--- src/rtl/clk_div_multi.sv ---
// rtl/clk_div_multi.sv - multi-channel programmable clock divider / enable generator
// Each channel divides clock by (div+1) with toggle or pulse output; divisor updates are shadowed to period boundaries.
module clk_div_multi #(
  parameter int unsigned WIDTH    = 16,
  parameter int unsigned CHANNELS = 4,
  parameter int unsigned CH_W     = $clog2(CHANNELS)
) (
  input  logic                clock,
  input  logic                reset,
  input  logic                cfg_we,
  input  logic [CH_W-1:0]     cfg_ch,
  input  logic [WIDTH-1:0]    cfg_div,
  input  logic                cfg_mode,
  input  logic                cfg_en,
  output logic [CHANNELS-1:0] clock_out,
  output logic [CHANNELS-1:0] tick,
  output logic [CHANNELS-1:0] pending
);

  logic [CHANNELS-1:0][WIDTH-1:0] cnt_q, cnt_d;
  logic [CHANNELS-1:0][WIDTH-1:0] div_q, div_d;
  logic [CHANNELS-1:0][WIDTH-1:0] sdiv_q, sdiv_d;
  logic [CHANNELS-1:0]            mode_q, mode_d;
  logic [CHANNELS-1:0]            smode_q, smode_d;
  logic [CHANNELS-1:0]            en_q, en_d;
  logic [CHANNELS-1:0]            pend_q, pend_d;
  logic [CHANNELS-1:0]            out_q, out_d;
  logic [CHANNELS-1:0]            tick_q, tick_d;
  logic [CHANNELS-1:0]            wr_sel;
  logic [CHANNELS-1:0]            term;

  // Out-of-range channel selects match no channel, so they are silently dropped.
  always_comb begin
    wr_sel = '0;
    term   = '0;
    for (int i = 0; i < CHANNELS; i++) begin
      wr_sel[i] = cfg_we && (int'(cfg_ch) == i);
      term[i]   = en_q[i] && (cnt_q[i] == div_q[i]);
    end
  end

  always_comb begin
    cnt_d   = cnt_q;
    div_d   = div_q;
    sdiv_d  = sdiv_q;
    mode_d  = mode_q;
    smode_d = smode_q;
    en_d    = en_q;
    pend_d  = pend_q;
    out_d   = out_q;
    tick_d  = tick_q;
    for (int i = 0; i < CHANNELS; i++) begin
      if (en_q[i]) begin
        if (term[i]) begin
          cnt_d[i]  = '0;
          tick_d[i] = 1'b1;
          out_d[i]  = mode_q[i] ? 1'b1 : ~out_q[i];
          if (pend_q[i]) begin
            div_d[i]  = sdiv_q[i];
            mode_d[i] = smode_q[i];
            pend_d[i] = 1'b0;
          end
        end else begin
          cnt_d[i]  = cnt_q[i] + WIDTH'(1);
          tick_d[i] = 1'b0;
          out_d[i]  = mode_q[i] ? 1'b0 : out_q[i];
        end
      end else begin
        cnt_d[i]  = '0;
        tick_d[i] = 1'b0;
        out_d[i]  = 1'b0;
        pend_d[i] = 1'b0;
      end

      // A write on a terminal edge lands after the apply above, so the old shadow wins that edge.
      if (wr_sel[i]) begin
        en_d[i] = cfg_en;
        if (!en_q[i] || !cfg_en) begin
          div_d[i]   = cfg_div;
          mode_d[i]  = cfg_mode;
          sdiv_d[i]  = cfg_div;
          smode_d[i] = cfg_mode;
          pend_d[i]  = 1'b0;
          cnt_d[i]   = '0;
          out_d[i]   = 1'b0;
          tick_d[i]  = 1'b0;
        end else begin
          sdiv_d[i]  = cfg_div;
          smode_d[i] = cfg_mode;
          pend_d[i]  = 1'b1;
        end
      end
    end
  end

  always_ff @(posedge clock or negedge reset) begin
    if (!reset) begin
      cnt_q   <= '0;
      div_q   <= '1;
      sdiv_q  <= '1;
      mode_q  <= '0;
      smode_q <= '0;
      en_q    <= '1;
      pend_q  <= '0;
      out_q   <= '0;
      tick_q  <= '0;
    end else begin
      cnt_q   <= cnt_d;
      div_q   <= div_d;
      sdiv_q  <= sdiv_d;
      mode_q  <= mode_d;
      smode_q <= smode_d;
      en_q    <= en_d;
      pend_q  <= pend_d;
      out_q   <= out_d;
      tick_q  <= tick_d;
    end
  end

  assign clock_out = out_q;
  assign tick      = tick_q;
  assign pending   = pend_q;

endmodule

--- config.mk ---
export PLATFORM = asap7
export DESIGN_NAME = clk_div_multi
export DESIGN_NICKNAME = d
export VERILOG_FILES = /design/src/rtl/clk_div_multi.sv
export SDC_FILE = /design/constraint.sdc
export NUM_CORES = 1
export LEC_CHECK = 0
export BUFFER_PORTS_ARGS = -buffer_cell BUFx3_ASAP7_75t_R
export CAP_MARGIN = 20
export CORE_MARGIN = 2
export CORE_UTILIZATION = 59
export CORNER = TC
export DETAILED_ROUTE_END_ITERATION = 8
export GPL_TIMING_DRIVEN = 0
export PLACE_DENSITY = 0.76
export SYNTH_ARGS = -nofsm -noshare
export SYNTH_HDL_FRONTEND = slang
export SYNTH_SLANG_ARGS = --single-unit
--- constraint.sdc ---
# times in ps, capacitances in fF
create_clock -name clock -period 391 [get_ports clock]
set_clock_uncertainty 5 [all_clocks]
set_input_delay 78.2 -clock clock [delete_from_list [all_inputs] [get_ports clock]]
set_output_delay 78.2 -clock clock [all_outputs]
set_load 3 [all_outputs]
After elaboration in Yosys (flattened, before gate mapping). Cells that the tools add are included.

Register bits after elaboration: 216. Input port bits: 23. Output and inout port bits: 12. Logic and storage cells: 176.

$add $sub $neg: 4. Equality and inequality tests: 11. Mux-type cells: 112. Bitwise operators: 4. Reduce and logical (&&, ||, !) cells: 18.

Operators with widths (number): 16-bit 2-to-1 mux (36); 1-bit 2-to-1 mux (76); 16-bit by 1-bit adder with 16-bit output (second input constant) (4); 16-bit == test (4); 3-bit by 1-bit != test with 1-bit output (second input constant) (4); 1-bit logical AND (8); 1-bit zero test (5); 2-bit == test (second input constant) (2); 1-bit logical OR (4); 1-bit NOT (4); 2-bit by 1-bit == test with 1-bit output (second input constant) (1); 2-bit zero test (1).

Logic depth before layout (Yosys ltp). Gate-level depths: netlist (run 1).

Depth in word-level cells: 6. Gate-level depth with buffers: 7. Mapped depth without buffers: 5.

Least setup slack after synthesis (run 1). Ideal clock, no wire load.

Path type: flip-flop to flip-flop. Start: reg cnt_q[48] in the netlist's numbering. End: reg cnt_q[63] in the netlist's numbering. Setup time: 18.5 ps. Data arrival time: 298.5 ps. Data required time: 367.5 ps. Slack: 68.9 ps. Stages on the path, launching flop included: 6. Buffers on the path: 0. Period minus slack after synthesis: 322.1 ps. Cell sequence: DFFASRHQNx1 OR5x1 OR4x1 OR5x1 XOR2x2 AND2x4.

RTL lines: start, declared (RTL line 20) `logic [CHANNELS-1:0][WIDTH-1:0] cnt_q, cnt_d;`; start signal, assigned (RTL line 108) `cnt_q <= cnt_d;`.

==> results.md, run 1 <==
* Mean post-synth cell area at 0.1542 sq um
* Power Dens Cells at 8345 mW/mm^2
* Layout filler cell count at 1399
* DRC at 0
* Longest Clk Path Bufs at 3
* Post-synth ARST share at 1.000
* DP Area at 184.9 sq um
* Reg area at 81.88 sq um
* Num Clock Sinks at 216
* Final Cycle Share at 0.8794
* GR Layer Usage M4 at 0.01784
* Mapped Cells at 1090
* Post-synth cell types at 35
* Core Area at 276.6 sq um
* WHS Path Cells at 2
* CP Data Arrival Time at 422 ps
* N_diodes at 0
* Initial Util at 0.6075
* Placer Congestion at 0.6014
* Minimum clock period at 343.8 ps
* CTS tree: done
* Htree depth at 1
* Port bufs at 34
* Crit-path cells: OR5x1 > OR5x1 > OR4x1 > XOR2x2 > AND2x4
* Critical path capture point type: register
* Mapped cell area at 168.0 sq um
* Vias in the first global route at 10330
* Status: finished, final reports clean
* Die area at 435.8 sq um
* Post-route cell area at 193.4 sq um
* Drt first pass iters at 4
* DP HPWL at 2.485 mm
* Synth Warn # at 1
* Std cell rows at 61
* Leakage at 0.1336 uW
* Post-synth top flop: DFFASRHQNx1
* Max Clk Rate at 2908 MHz
* End of the worst hold path: sdiv_q[56]
* RSZ-0062 raised after global routing: false
* Max Cap Violations at 0
* Largest net degree at the start of global routing at 81
* Wire per inst at 2.294 um
* #FFs+latches synth at 216
* Worst path max stage delay at 82 ps
* Most Frequent Cell on Critical Path: OR5x1
* Final wirelength at 3.494 mm
* Area grow syn2layout at 15.11%
* Max VDD drop at 0.003001 V
* Io pins at 35
* M3 usage at 0.2057
* Worst Reg-to-Reg Cells at 5
* M2 usage at 0.2215
* Post-synthesis sequential area ratio at 0.4873
* Overflow after GRT at 0
* Pins Over Slew Limit at 0
* Clock Latency Late Sink at 101 ps
* Drt first-iter violations at 379
* Worst setup SP type: register
* Reg2reg end: cnt_q[31]
* Via-to-Cell Ratio at 7.583
* Post-route ant nets at 0
* Relative slew slack at 0.3840
* Hold_ws at 6.282 ps
* FF-to-FF Start: cnt_q[17]
* R2r setup slk at 47 ps
* Slowest CP cell: DFFASRHQNx1
* Overall global routing resource usage at 0.09512
* Post-CTS Resized at 0
* Final Hold Vio Count at 0
* HP Class: in2reg
* Die Y at 20.88 um
* Family with the most delay on the worst path: simple AND/OR/NAND/NOR gates
* Worst path required time at 469 ps
* Layout cell share with drive strength beyond 1 at 0.2605
* First-pass GRT wire length at 5.439 mm
* Crit path kind: reg2reg
* Die width at 20.88 um
* Crit path max fanout at 5
* Setup Viol. Count Final at 0
* Routed via count at 11550
* Least-Margin Pin Slew at 197.1 ps
* GR peak layer: M2
* CTS buffer count at 26
* Final #Nets at 1404
* CTS root buf: BUFx4
* CP Buf/Inv Count at 0
* Clock slew at reported path FFs at 17 ps
* Hold path startpoint: cfg_div[8]
* Area taken by multi-input logic gates at 78.70 sq um
[synthesized netlist by cell type, drive strengths merged (14+ instances only)]
library cell,n,share of area
DFFASRHQN,216,0.49
AO21,141,0.073
NOR2,91,0.047
AND3,67,0.035
BUF,67,0.031
AND2,55,0.030
INV,52,0.014
XOR2,47,0.045
NAND2,45,0.023
AOI21,39,0.027
OAI21,39,0.027
AND4,38,0.023
OR4,37,0.022
XNOR2,32,0.031
OR3,27,0.014
OA211,25,0.017
OR2,18,0.0094
OA21,14,0.0085
[what timing repair did]
| item | 4_1_cts | 5_1_grt |
|---|---|---|
| setup buffers | 0 | 0 |
| hold endpoints to repair | 31 | 10 |
| hold buffers | 7 | 5 |
[cell type report]
cell class                 count  share of cell area
buffer                        67             0.02653
clock buffer                  45             0.03822
clock inverter                 3            0.001131
inverter                      52             0.01176
multi-input combinational    754              0.4069
sequential                   216              0.4233
tap                          122             0.01839
tie                          216             0.04885
timing repair buffer          48             0.02488
[placed cells by master (no fill, tap or decap), types with 2 or more instances in the layout]
cell | Yosys | final
INVx1 | 52 | 52
AND3x1 | 67 | 67
AOI211x1 | 3 | 3
BUFx24 | 0 | 2
NOR2x1 | 91 | 91
BUFx8 | 0 | 34
OR3x1 | 27 | 27
OAI21x1 | 39 | 39
NAND2x1 | 45 | 45
OR4x1 | 37 | 37
OR2x2 | 18 | 18
BUFx2 | 56 | 72
XNOR2x2 | 32 | 32
OR5x1 | 8 | 8
AND2x2 | 52 | 52
AO32x1 | 12 | 12
AND5x1 | 2 | 2
NAND3x1 | 2 | 2
INVx3 | 0 | 3
OA21x2 | 14 | 14
AND5x2 | 2 | 2
BUFx3 | 9 | 42
AND2x4 | 3 | 3
BUFx10 | 0 | 5
OA211x2 | 25 | 25
OA33x2 | 5 | 5
AO21x1 | 141 | 141
BUFx4 | 0 | 3
XOR2x2 | 47 | 47
TIEHIx1 | 1 | 216
DFFASRHQNx1 | 216 | 216
AOI21x1 | 39 | 39
AND4x1 | 38 | 38
[how the worst max path moves through the flow]
stage | end | slack [ps] | cells after the start | start
floorplan | cnt_q[63] | 69 | 5 | cnt_q[48]
global placement | div_q[13] | -153 | 1 | reset
detailed placement | div_q[63] | 47 | 8 | cfg_en
CTS | cnt_q[63] | 49 | 5 | cnt_q[48]
global route | cnt_q[63] | 42 | 5 | cnt_q[48]
finish | cnt_q[31] | 47 | 5 | cnt_q[17]
[metal layers]
metal  wire length (um)  part of all wire
M7                    0                 0
M3                 1844              0.53
M4                  381              0.11
M5                   86             0.025
M6                    0                 0
M2                 1182              0.34
[cell families after synthesis]
group / Yosys count / share of synthesized area
AND/OR/NAND/NOR: 395 / 0.2211
AO/OA/AOI/OAI: 280 / 0.1719
flip-flops: 216 / 0.4873
buffers and inverters: 119 / 0.04408
XOR/XNOR: 79 / 0.07540
other: 1 / 0.0002603
[state kept, by name, summed over array words and instances (netlist names)]
| signal | count |
|---|---|
| cnt_q | 64 |
| pending | 4 |
| smode_q | 4 |
| mode_q | 4 |
| sdiv_q | 64 |
| clock_out | 4 |
| tick | 4 |
| div_q | 64 |
| en_q | 4 |
[through the flow]
stage / setup TNS [ps] / cells / total power, uW / utilization / setup slack, ps
floorplan: 0 / 1305 / 947.7 / - / 68.92
global placement: -18881 / 1461 / 1011 / 0.6651 / -153.2
detailed placement: 0 / 1463 / 1016 / 0.6686 / 47.35
CTS: 0 / 1518 / 1614 / 0.6980 / 48.82
global route: 0 / 1523 / 1661 / 0.6993 / 41.68
finish: 0 / 1523 / 1614 / 0.6993 / 47.15
[where the power goes]
group          switching [uW]  internal [uW]  total [uW]  leakage (uW)
Combinational             159            179         339        0.0878
Clock                     241            362         604        0.0103
Sequential               71.0            601         672        0.0356
Note: power is estimated with default switching activity, not from simulation.
==> run 2: changes to the inputs <==
--- a/config.mk
+++ b/config.mk
@@ -12,7 +12,7 @@
 export CORNER = TC
 export DETAILED_ROUTE_END_ITERATION = 8
 export GPL_TIMING_DRIVEN = 0
-export PLACE_DENSITY = 0.76
+export PLACE_DENSITY = 0.78
 export SYNTH_ARGS = -nofsm -noshare
 export SYNTH_HDL_FRONTEND = slang
 export SYNTH_SLANG_ARGS = --single-unit
==> run 2 against run 1 <==
First-iteration DRC count is 2.4% higher. Critical path depth stayed put. Clock power is 5.8% lower. Worst hold slack better by 1.3 ps. Register-to-register slack hardly changed. Sequential power hardly changed. Die area stayed put. Sequential share of layout area is 0.13 points higher. Cell area is 0.32% lower. Cell count is 0.20% lower. Total power is 2.2% lower. Sequential cell count stayed put.
==> results.md, run 2 (synthesis results as in run 1) <==
* Least-Margin Pin Slew at 212.2 ps (+15.07 ps)
* Final #Nets at 1403 (-0.071%)
* FF-to-FF Start: cnt_q[48]
* Crit path max fanout at 6 (+1)
* Clock slew at reported path FFs at 17 ps (about the same)
* Slowest CP cell: DFFASRHQNx1
* Post-route cell area at 192.8 sq um (-0.32%)
* Std cell rows at 61 (unchanged)
* CTS tree: done
* Setup Viol. Count Final at 0 (unchanged)
* Port bufs at 34 (unchanged)
* Hold_ws at 7.614 ps (+1.332 ps)
* Setup_tns at 0 ps (unchanged)
* End of the worst hold path: smode_q[2]
* WHS Path Cells at 2 (unchanged)
* N_diodes at 0 (unchanged)
* Clock Latency Late Sink at 99 ps (-2 ps)
* Cts hold-fix bufs at 6 (-1)
* Placer Congestion at 0.6022 (+0.13%)
* Post-CTS Resized at 0 (unchanged)
* Overflow after GRT at 0 (unchanged)
* Worst setup SP type: register
* Via-to-Cell Ratio at 7.553 (-0.39%)
* Area grow syn2layout at 14.74%
* Crit path kind: reg2reg
* CTS buffer count at 27 (+3.8%)
* Critical path capture point type: register
* Overall global routing resource usage at 0.09389 (-0.001229)
* Io pins at 35 (unchanged)
* Biggest regs: cnt_q (64), div_q (64), sdiv_q (64)
* DP Area at 184.9 sq um (unchanged)
* R2r setup slk at 47 ps (about the same)
* Reg2reg end: cnt_q[63]
* Die area at 435.8 sq um (unchanged)
* Drt first pass iters at 4 (unchanged)
* Minimum clock period at 344.3 ps (+0.4349 ps)
* HP Class: in2reg
* Layout cell share with drive strength beyond 1 at 0.2589 (-0.001587)
* Largest net degree at the start of global routing at 80 (-1.2%)
* Final Hold Vio Count at 0 (unchanged)
* Htree depth at 1 (unchanged)
* Drt first-iter violations at 388 (+2.4%)
* Wire per inst at 2.267 um (-1.2%)
* Worst path max stage delay at 80 ps (-2 ps)
* Pins Over Slew Limit at 0 (unchanged)
* Power Dens Cells at 8191 mW/mm^2 (-1.8%)
* DRC at 0 (unchanged)
* Relative slew slack at 0.3369 (-0.04708)
* Tot Pwr at 1579 uW (-2.2%)
* Routed via count at 11480 (-0.59%)
* Max Cap Violations at 0 (unchanged)
* Max VDD drop at 0.002646 V (-12%)
* Status: finished, final reports clean
* CP Data Arrival Time at 419 ps (-2 ps)
* Layout filler cell count at 1481 (+5.9%)
* Routed M3 length at 1.806 mm (-2.1%)
* Most Frequent Cell on Critical Path: OR5x1
* RSZ-0062 raised after global routing: false
* Final wirelength at 3.446 mm (-1.4%)
* Final Cycle Share at 0.8805 (+0.001112)
* Post-Place Cells at 1463 (unchanged)
* Fin cells at 1520 (-0.20%)
* Die width at 20.88 um (unchanged)
* Commonest cells after routing, fill and taps aside: DFFASRHQNx1 (216), TIEHIx1 (216), AO21x1 (141), NOR2x1 (91), BUFx2 (74)
* Postcts setup bufs at 0 (unchanged)
* Initial Util at 0.6075 (unchanged)
* CTS root buf: BUFx4
* Post-route ant nets at 0 (unchanged)
* Wl on M2 at 1.167 mm (-1.3%)
* Hold path startpoint: cfg_mode
* Leakage at 0.1327 uW (-0.70%)
* First-pass GRT wire length at 5.387 mm (-0.96%)
* Longest Clk Path Bufs at 3 (unchanged)
* Num Clock Sinks at 216 (unchanged)
* M4 Wirelength at 386 um (+1.3%)
* Die Y at 20.88 um (unchanged)
* Core Area at 276.6 sq um (unchanged)
* DP HPWL at 2.469 mm (-0.67%)
* Max Clk Rate at 2905 MHz (-0.13%)
* Crit-path cells: OR5x1 > OR4x1 > OR5x1 > XOR2x2 > AND2x4
* Top Layer Used: M5
* Vias in the first global route at 10260 (-0.69%)
* Worst path required time at 466 ps (-3 ps)
* Worst Reg-to-Reg Cells at 5 (unchanged)
## run 2: changes by cell type in the layout (fill, tap and decap cells not counted), sizes merged
cell,before,now
INV,55,53
BUF,160,159
## run 2: metal layers
metal  vias up  GRT usage
M1        4162          -
M2        6465     0.2173
M3         781     0.2068
M4          73    0.01392
M5           0    0.01670
M6           0          0
M7           -          0
## run 2: area by class of cell
type	instances	area, sq um	share of cell area
sequential	216	81.88	0.4247
multi-input combinational	754	78.70	0.4082
tie	216	9.448	0.04900
clock buffer	46	7.071	0.03668
buffer	67	5.132	0.02662
timing repair buffer	46	4.666	0.02420
tap	122	3.558	0.01845
inverter	52	2.274	0.01180
clock inverter	1	0.07290	0.0003781
## run 2: how the worst max path moves through the flow
| stage | from | end | slack (ps) |
|---|---|---|---|
| floorplan | cnt_q[48] | cnt_q[63] | 69 |
| global placement | reset | div_q[0] | -150 |
| detailed placement | cfg_en | div_q[50] | 47 |
| CTS | cnt_q[48] | cnt_q[63] | 48 |
| global route | cnt_q[48] | cnt_q[63] | 40 |
| finish | cnt_q[48] | cnt_q[63] | 47 |
## run 2: metrics by stage
step           setup WS [ps]  utilization
2_1_floorplan          68.92            -
3_5_place_dp           46.85       0.6686
6_report               46.72       0.6971
5_1_grt                40.14       0.6971
4_1_cts                48.42       0.6960
3_3_place_gp          -149.7       0.6651
## run 2: report_power, final
group / internal, uW / switching (uW) / total, uW
Combinational: 179 / 159 / 338
Sequential: 601 / 70.8 / 672
Clock: 338 / 231 / 569
Total: 1120 / 461 / 1580
## run 2: critical path: cells and delay by family, from the launching register on
kind | cells | cell delay [ps]
and+or+nand+nor | 4 | 202
DFF | 1 | 80
xor gates and xnor gates | 1 | 37
==> run 3: changes to the inputs <==
--- a/config.mk
+++ b/config.mk
@@ -5,6 +5,7 @@
 export SDC_FILE = /design/constraint.sdc
 export NUM_CORES = 1
 export LEC_CHECK = 0
+export ABC_AREA = 1
 export BUFFER_PORTS_ARGS = -buffer_cell BUFx3_ASAP7_75t_R
 export CAP_MARGIN = 20
 export CORE_MARGIN = 2
==> run 3 against run 2 <==
Register-to-register slack better by 13 ps. Maximum frequency grew 3.9%. Die area rose by 11%. Routed wire length fell by 2.2%. Clock-buffer cell count is 1 higher. Via count is 5.2% higher. Sequential cell count unchanged. Sequential power increased by 8.3%. Global-route usage fell by 0.86 points. Critical endpoint is now div_q[26].
==> results.md, run 3 <==
* Area grow syn2layout at 13.86%
* Layout cell share with drive strength beyond 1 at 0.2145 (-0.04444)
* CTS tree: done
* CP Buf/Inv Count at 1 (+1)
* Overall global routing resource usage at 0.08526 (-0.008628)
* Worst path required time at 470 ps (+5 ps)
* Mapped cell area at 191.3 sq um (+14%)
* M4 Wirelength at 308 um (-20%)
* CTS root buf: BUFx4
* Via-to-Cell Ratio at 6.707 (-11%)
* Post-synth ARST share at 1.000 (unchanged)
* Std cell rows at 66 (+8.2%)
* Top cell type's share of synthesized area at 0.4281 (-0.05921)
* Crit. path cell count at 9 (+4)
* Leakage at 0.1483 uW (+12%)
* Final Hold Vio Count at 0 (unchanged)
* Postcts setup bufs at 0 (unchanged)
* Max Cap Violations at 0 (unchanged)
* Synth cell count leaders: NOR2x1 (250), DFFASRHQNx1 (216), INVx1 (132), NAND2x1 (122), AO21x1 (93)
* RSZ-0062 raised after global routing: false
* Reg2reg end: div_q[26]
* Crit path max fanout at 10 (+4)
* Htree depth at 1 (unchanged)
* Worst Reg-to-Reg Cells at 9 (+4)
* Critical path capture point type: register
* Wire per inst at 1.871 um (-17%)
* Clock Latency Late Sink at 103 ps (+4 ps)
* Largest net degree at the start of global routing at 81 (+1.3%)
* Synth area leader: DFFASRHQNx1
* Clock slew at reported path FFs at 16 ps (-2 ps)
* Max Clk Rate at 3019 MHz (+3.9%)
* Crit path kind: reg2reg
* Status: finished, final reports clean
* Most common cell after layout, fill and taps aside: NOR2x1
* Dominant cells by area after synthesis: DFFASRHQNx1 (43%), NOR2x1 (11%), XOR2x2 (5.8%), NAND2x1 (5.6%), AOI21x1 (5.1%)
* Pins Over Slew Limit at 0 (unchanged)
* Most Frequent Cell on Critical Path: NAND2x2
* Num Clock Sinks at 216 (unchanged)
* Core Area at 319.5 sq um (+16%)
* Drt first-iter violations at 277 (-29%)
* Post-synth cell types at 32 (-8.6%)
* Placer Congestion at 0.5539 (-8.0%)
* Layout filler cell count at 1700 (+15%)
* Wl on M2 at 1.250 mm (+7.1%)
* Setup Viol. Count Final at 0 (unchanged)
* CP Data Arrival Time at 411 ps (-9 ps)
* Relative slew slack at 0.4823 (+0.1454)
* Mean post-synth cell area at 0.1417 sq um (-8.1%)
* Top Layer Used: M5
* Power Dens Cells at 8539 mW/mm^2 (+4.2%)
* Family with the most delay on the worst path: simple AND/OR/NAND/NOR gates
* Io pins at 35 (unchanged)
* Overflow after GRT at 0 (unchanged)
* Routed M3 length at 1.725 mm (-4.5%)
* Die area at 484.2 sq um (+11%)
* Drt first pass iters at 4 (unchanged)
* Post-synth top flop: DFFASRHQNx1
* Minimum clock period at 331.2 ps (-13.04 ps)
* Synth Warn # at 1 (unchanged)
* DRC at 0 (unchanged)
* Vias in the first global route at 11200 (+9.1%)
* Post-route ant nets at 0 (unchanged)
* FF-to-FF Start: cnt_q[22]
* Slowest CP cell: DFFASRHQNx1
* Crit-path cells: XOR2x2 > NOR2x1 > AND2x2 > NAND2x2 > NOR2x2 > AOI21x1 > BUFx6f > OAI21x1 > NAND2x2
* First-pass GRT wire length at 5.535 mm (+2.7%)
* Port bufs at 34 (unchanged)
* Max VDD drop at 0.002974 V (+12%)
* Mapped Cells at 1350 (+24%)
* Initial Util at 0.5987 (-0.008796)
* DP HPWL at 2.432 mm (-1.5%)
* Routed via count at 12080 (+5.2%)
* Hold_ws at 6.677 ps (-0.9375 ps)
* Die Y at 22.01 um (+5.4%)
* Worst setup SP type: register
* Crit path launch: cnt_q[22]
* Biggest regs: cnt_q (64), div_q (64), sdiv_q (64)
* Final #Nets at 1674 (+19%)
* Count leader, synth: NOR2x1
* #FFs+latches synth at 216 (unchanged)
* Least-Margin Pin Slew at 165.7 ps (-46.52 ps)
* Final core occ at 0.6817 (-0.01538)
* Die width at 22.01 um (+5.4%)
* Post-synthesis sequential area ratio at 0.4281 (-0.05921)
* Worst path max stage delay at 78 ps (-3 ps)
* Final wirelength at 3.370 mm (-2.2%)
* R2r setup slk at 60 ps (+13 ps)
* HP Class: in2async
* N_diodes at 0 (unchanged)
* CTS buffer count at 28 (+3.7%)
* Final Cycle Share at 0.8472 (-0.03334)
* Commonest cells after routing, fill and taps aside: NOR2x1 (250), DFFASRHQNx1 (216), TIEHIx1 (216), INVx1 (132), NAND2x1 (122)
* Longest Clk Path Bufs at 3 (unchanged)
-- run 3: cell types whose count changed in the layout (fill, tap and decap cells not counted), moves of 38 or more --
cell / previous run / this run
AOI21x1: 39 / 83
OAI21x1: 39 / 77
AO21x1: 141 / 93
INVx1: 52 / 132
NAND2x1: 45 / 122
NOR2x1: 91 / 250
-- run 3: layer usage --
metal	global-route usage	vias up
M7	0	-
M2	0.2057	6699
M3	0.1773	652
M4	0.01539	71
M6	0	0
M1	-	4657
M5	0.01590	0
-- run 3: cell type report --
class                   instances  area [sq um]  area share
multi-input cells             940         98.36      0.4516
flip-flops and latches        216         81.88      0.3760
tie cells                     216         9.448     0.04338
clock buffers                  47         7.173     0.03294
inverters                     136         6.022     0.02765
repair buffers                 56         5.759     0.02644
plain buffers                  57         4.972     0.02283
well taps                     132         3.849     0.01767
clock inverters                 1        0.3208    0.001473
-- run 3: power by group --
group	switching, uW	leakage, uW	internal (uW)	total [uW]
combinational	282	0.103	267	549
sequential	91.7	0.0360	636	728
clock	239	0.00967	344	583
-- run 3: kinds of logic (layout without fill, tap and decap cells) --
| group | count (synthesis) | after routing | share of synthesized area |
|---|---|---|---|
| AO/OA/AOI/OAI | 269 | 269 | 0.1493 |
| flip-flops | 216 | 216 | 0.4281 |
| XOR/XNOR | 101 | 101 | 0.08499 |
| other | 1 | 216 | 0.0002287 |
| AND/OR/NAND/NOR | 570 | 570 | 0.2799 |
| buffers and inverters | 193 | 297 | 0.05747 |
-- run 3: how the worst max path moves through the flow --
stage | to | slack [ps]
4_1_cts | div_q[26] | 59
6_report | div_q[26] | 60
2_1_floorplan | div_q[21] | 86
3_3_place_gp | div_q[33] | -179
5_1_grt | div_q[26] | 49
3_5_place_dp | div_q[8] | 29
-- run 3: worst reg2reg max path: cells and delay by family, from the launching register on --
family	cells	stage delay (ps)
flops	1	78
buf+inv	1	38
xor+xnor	1	45
simple gates	5	83
compound gates	2	63
-- run 3: per-stage QoR --
step	total power, uW	setup slack, ps	instances	TNS (ps)	instance area, sq um
floorplan	1209	85.57	1565	0	200.7
global placement	1274	-179.4	1731	-22263	207.5
detailed placement	1284	28.91	1734	0	208.9
CTS	1868	59.04	1795	0	217.3
global route	1926	49.01	1801	0	217.8
finish	1860	59.75	1801	0	217.8
-- run 3: timing repair --
| item | 4_1_cts | 5_1_grt |
|---|---|---|
| endpoints found under the setup margin | 0 | 0 |
| hold endpoints to repair | 75 | 18 |
| resized for setup | 0 | 0 |
| hold buffers | 13 | 6 |
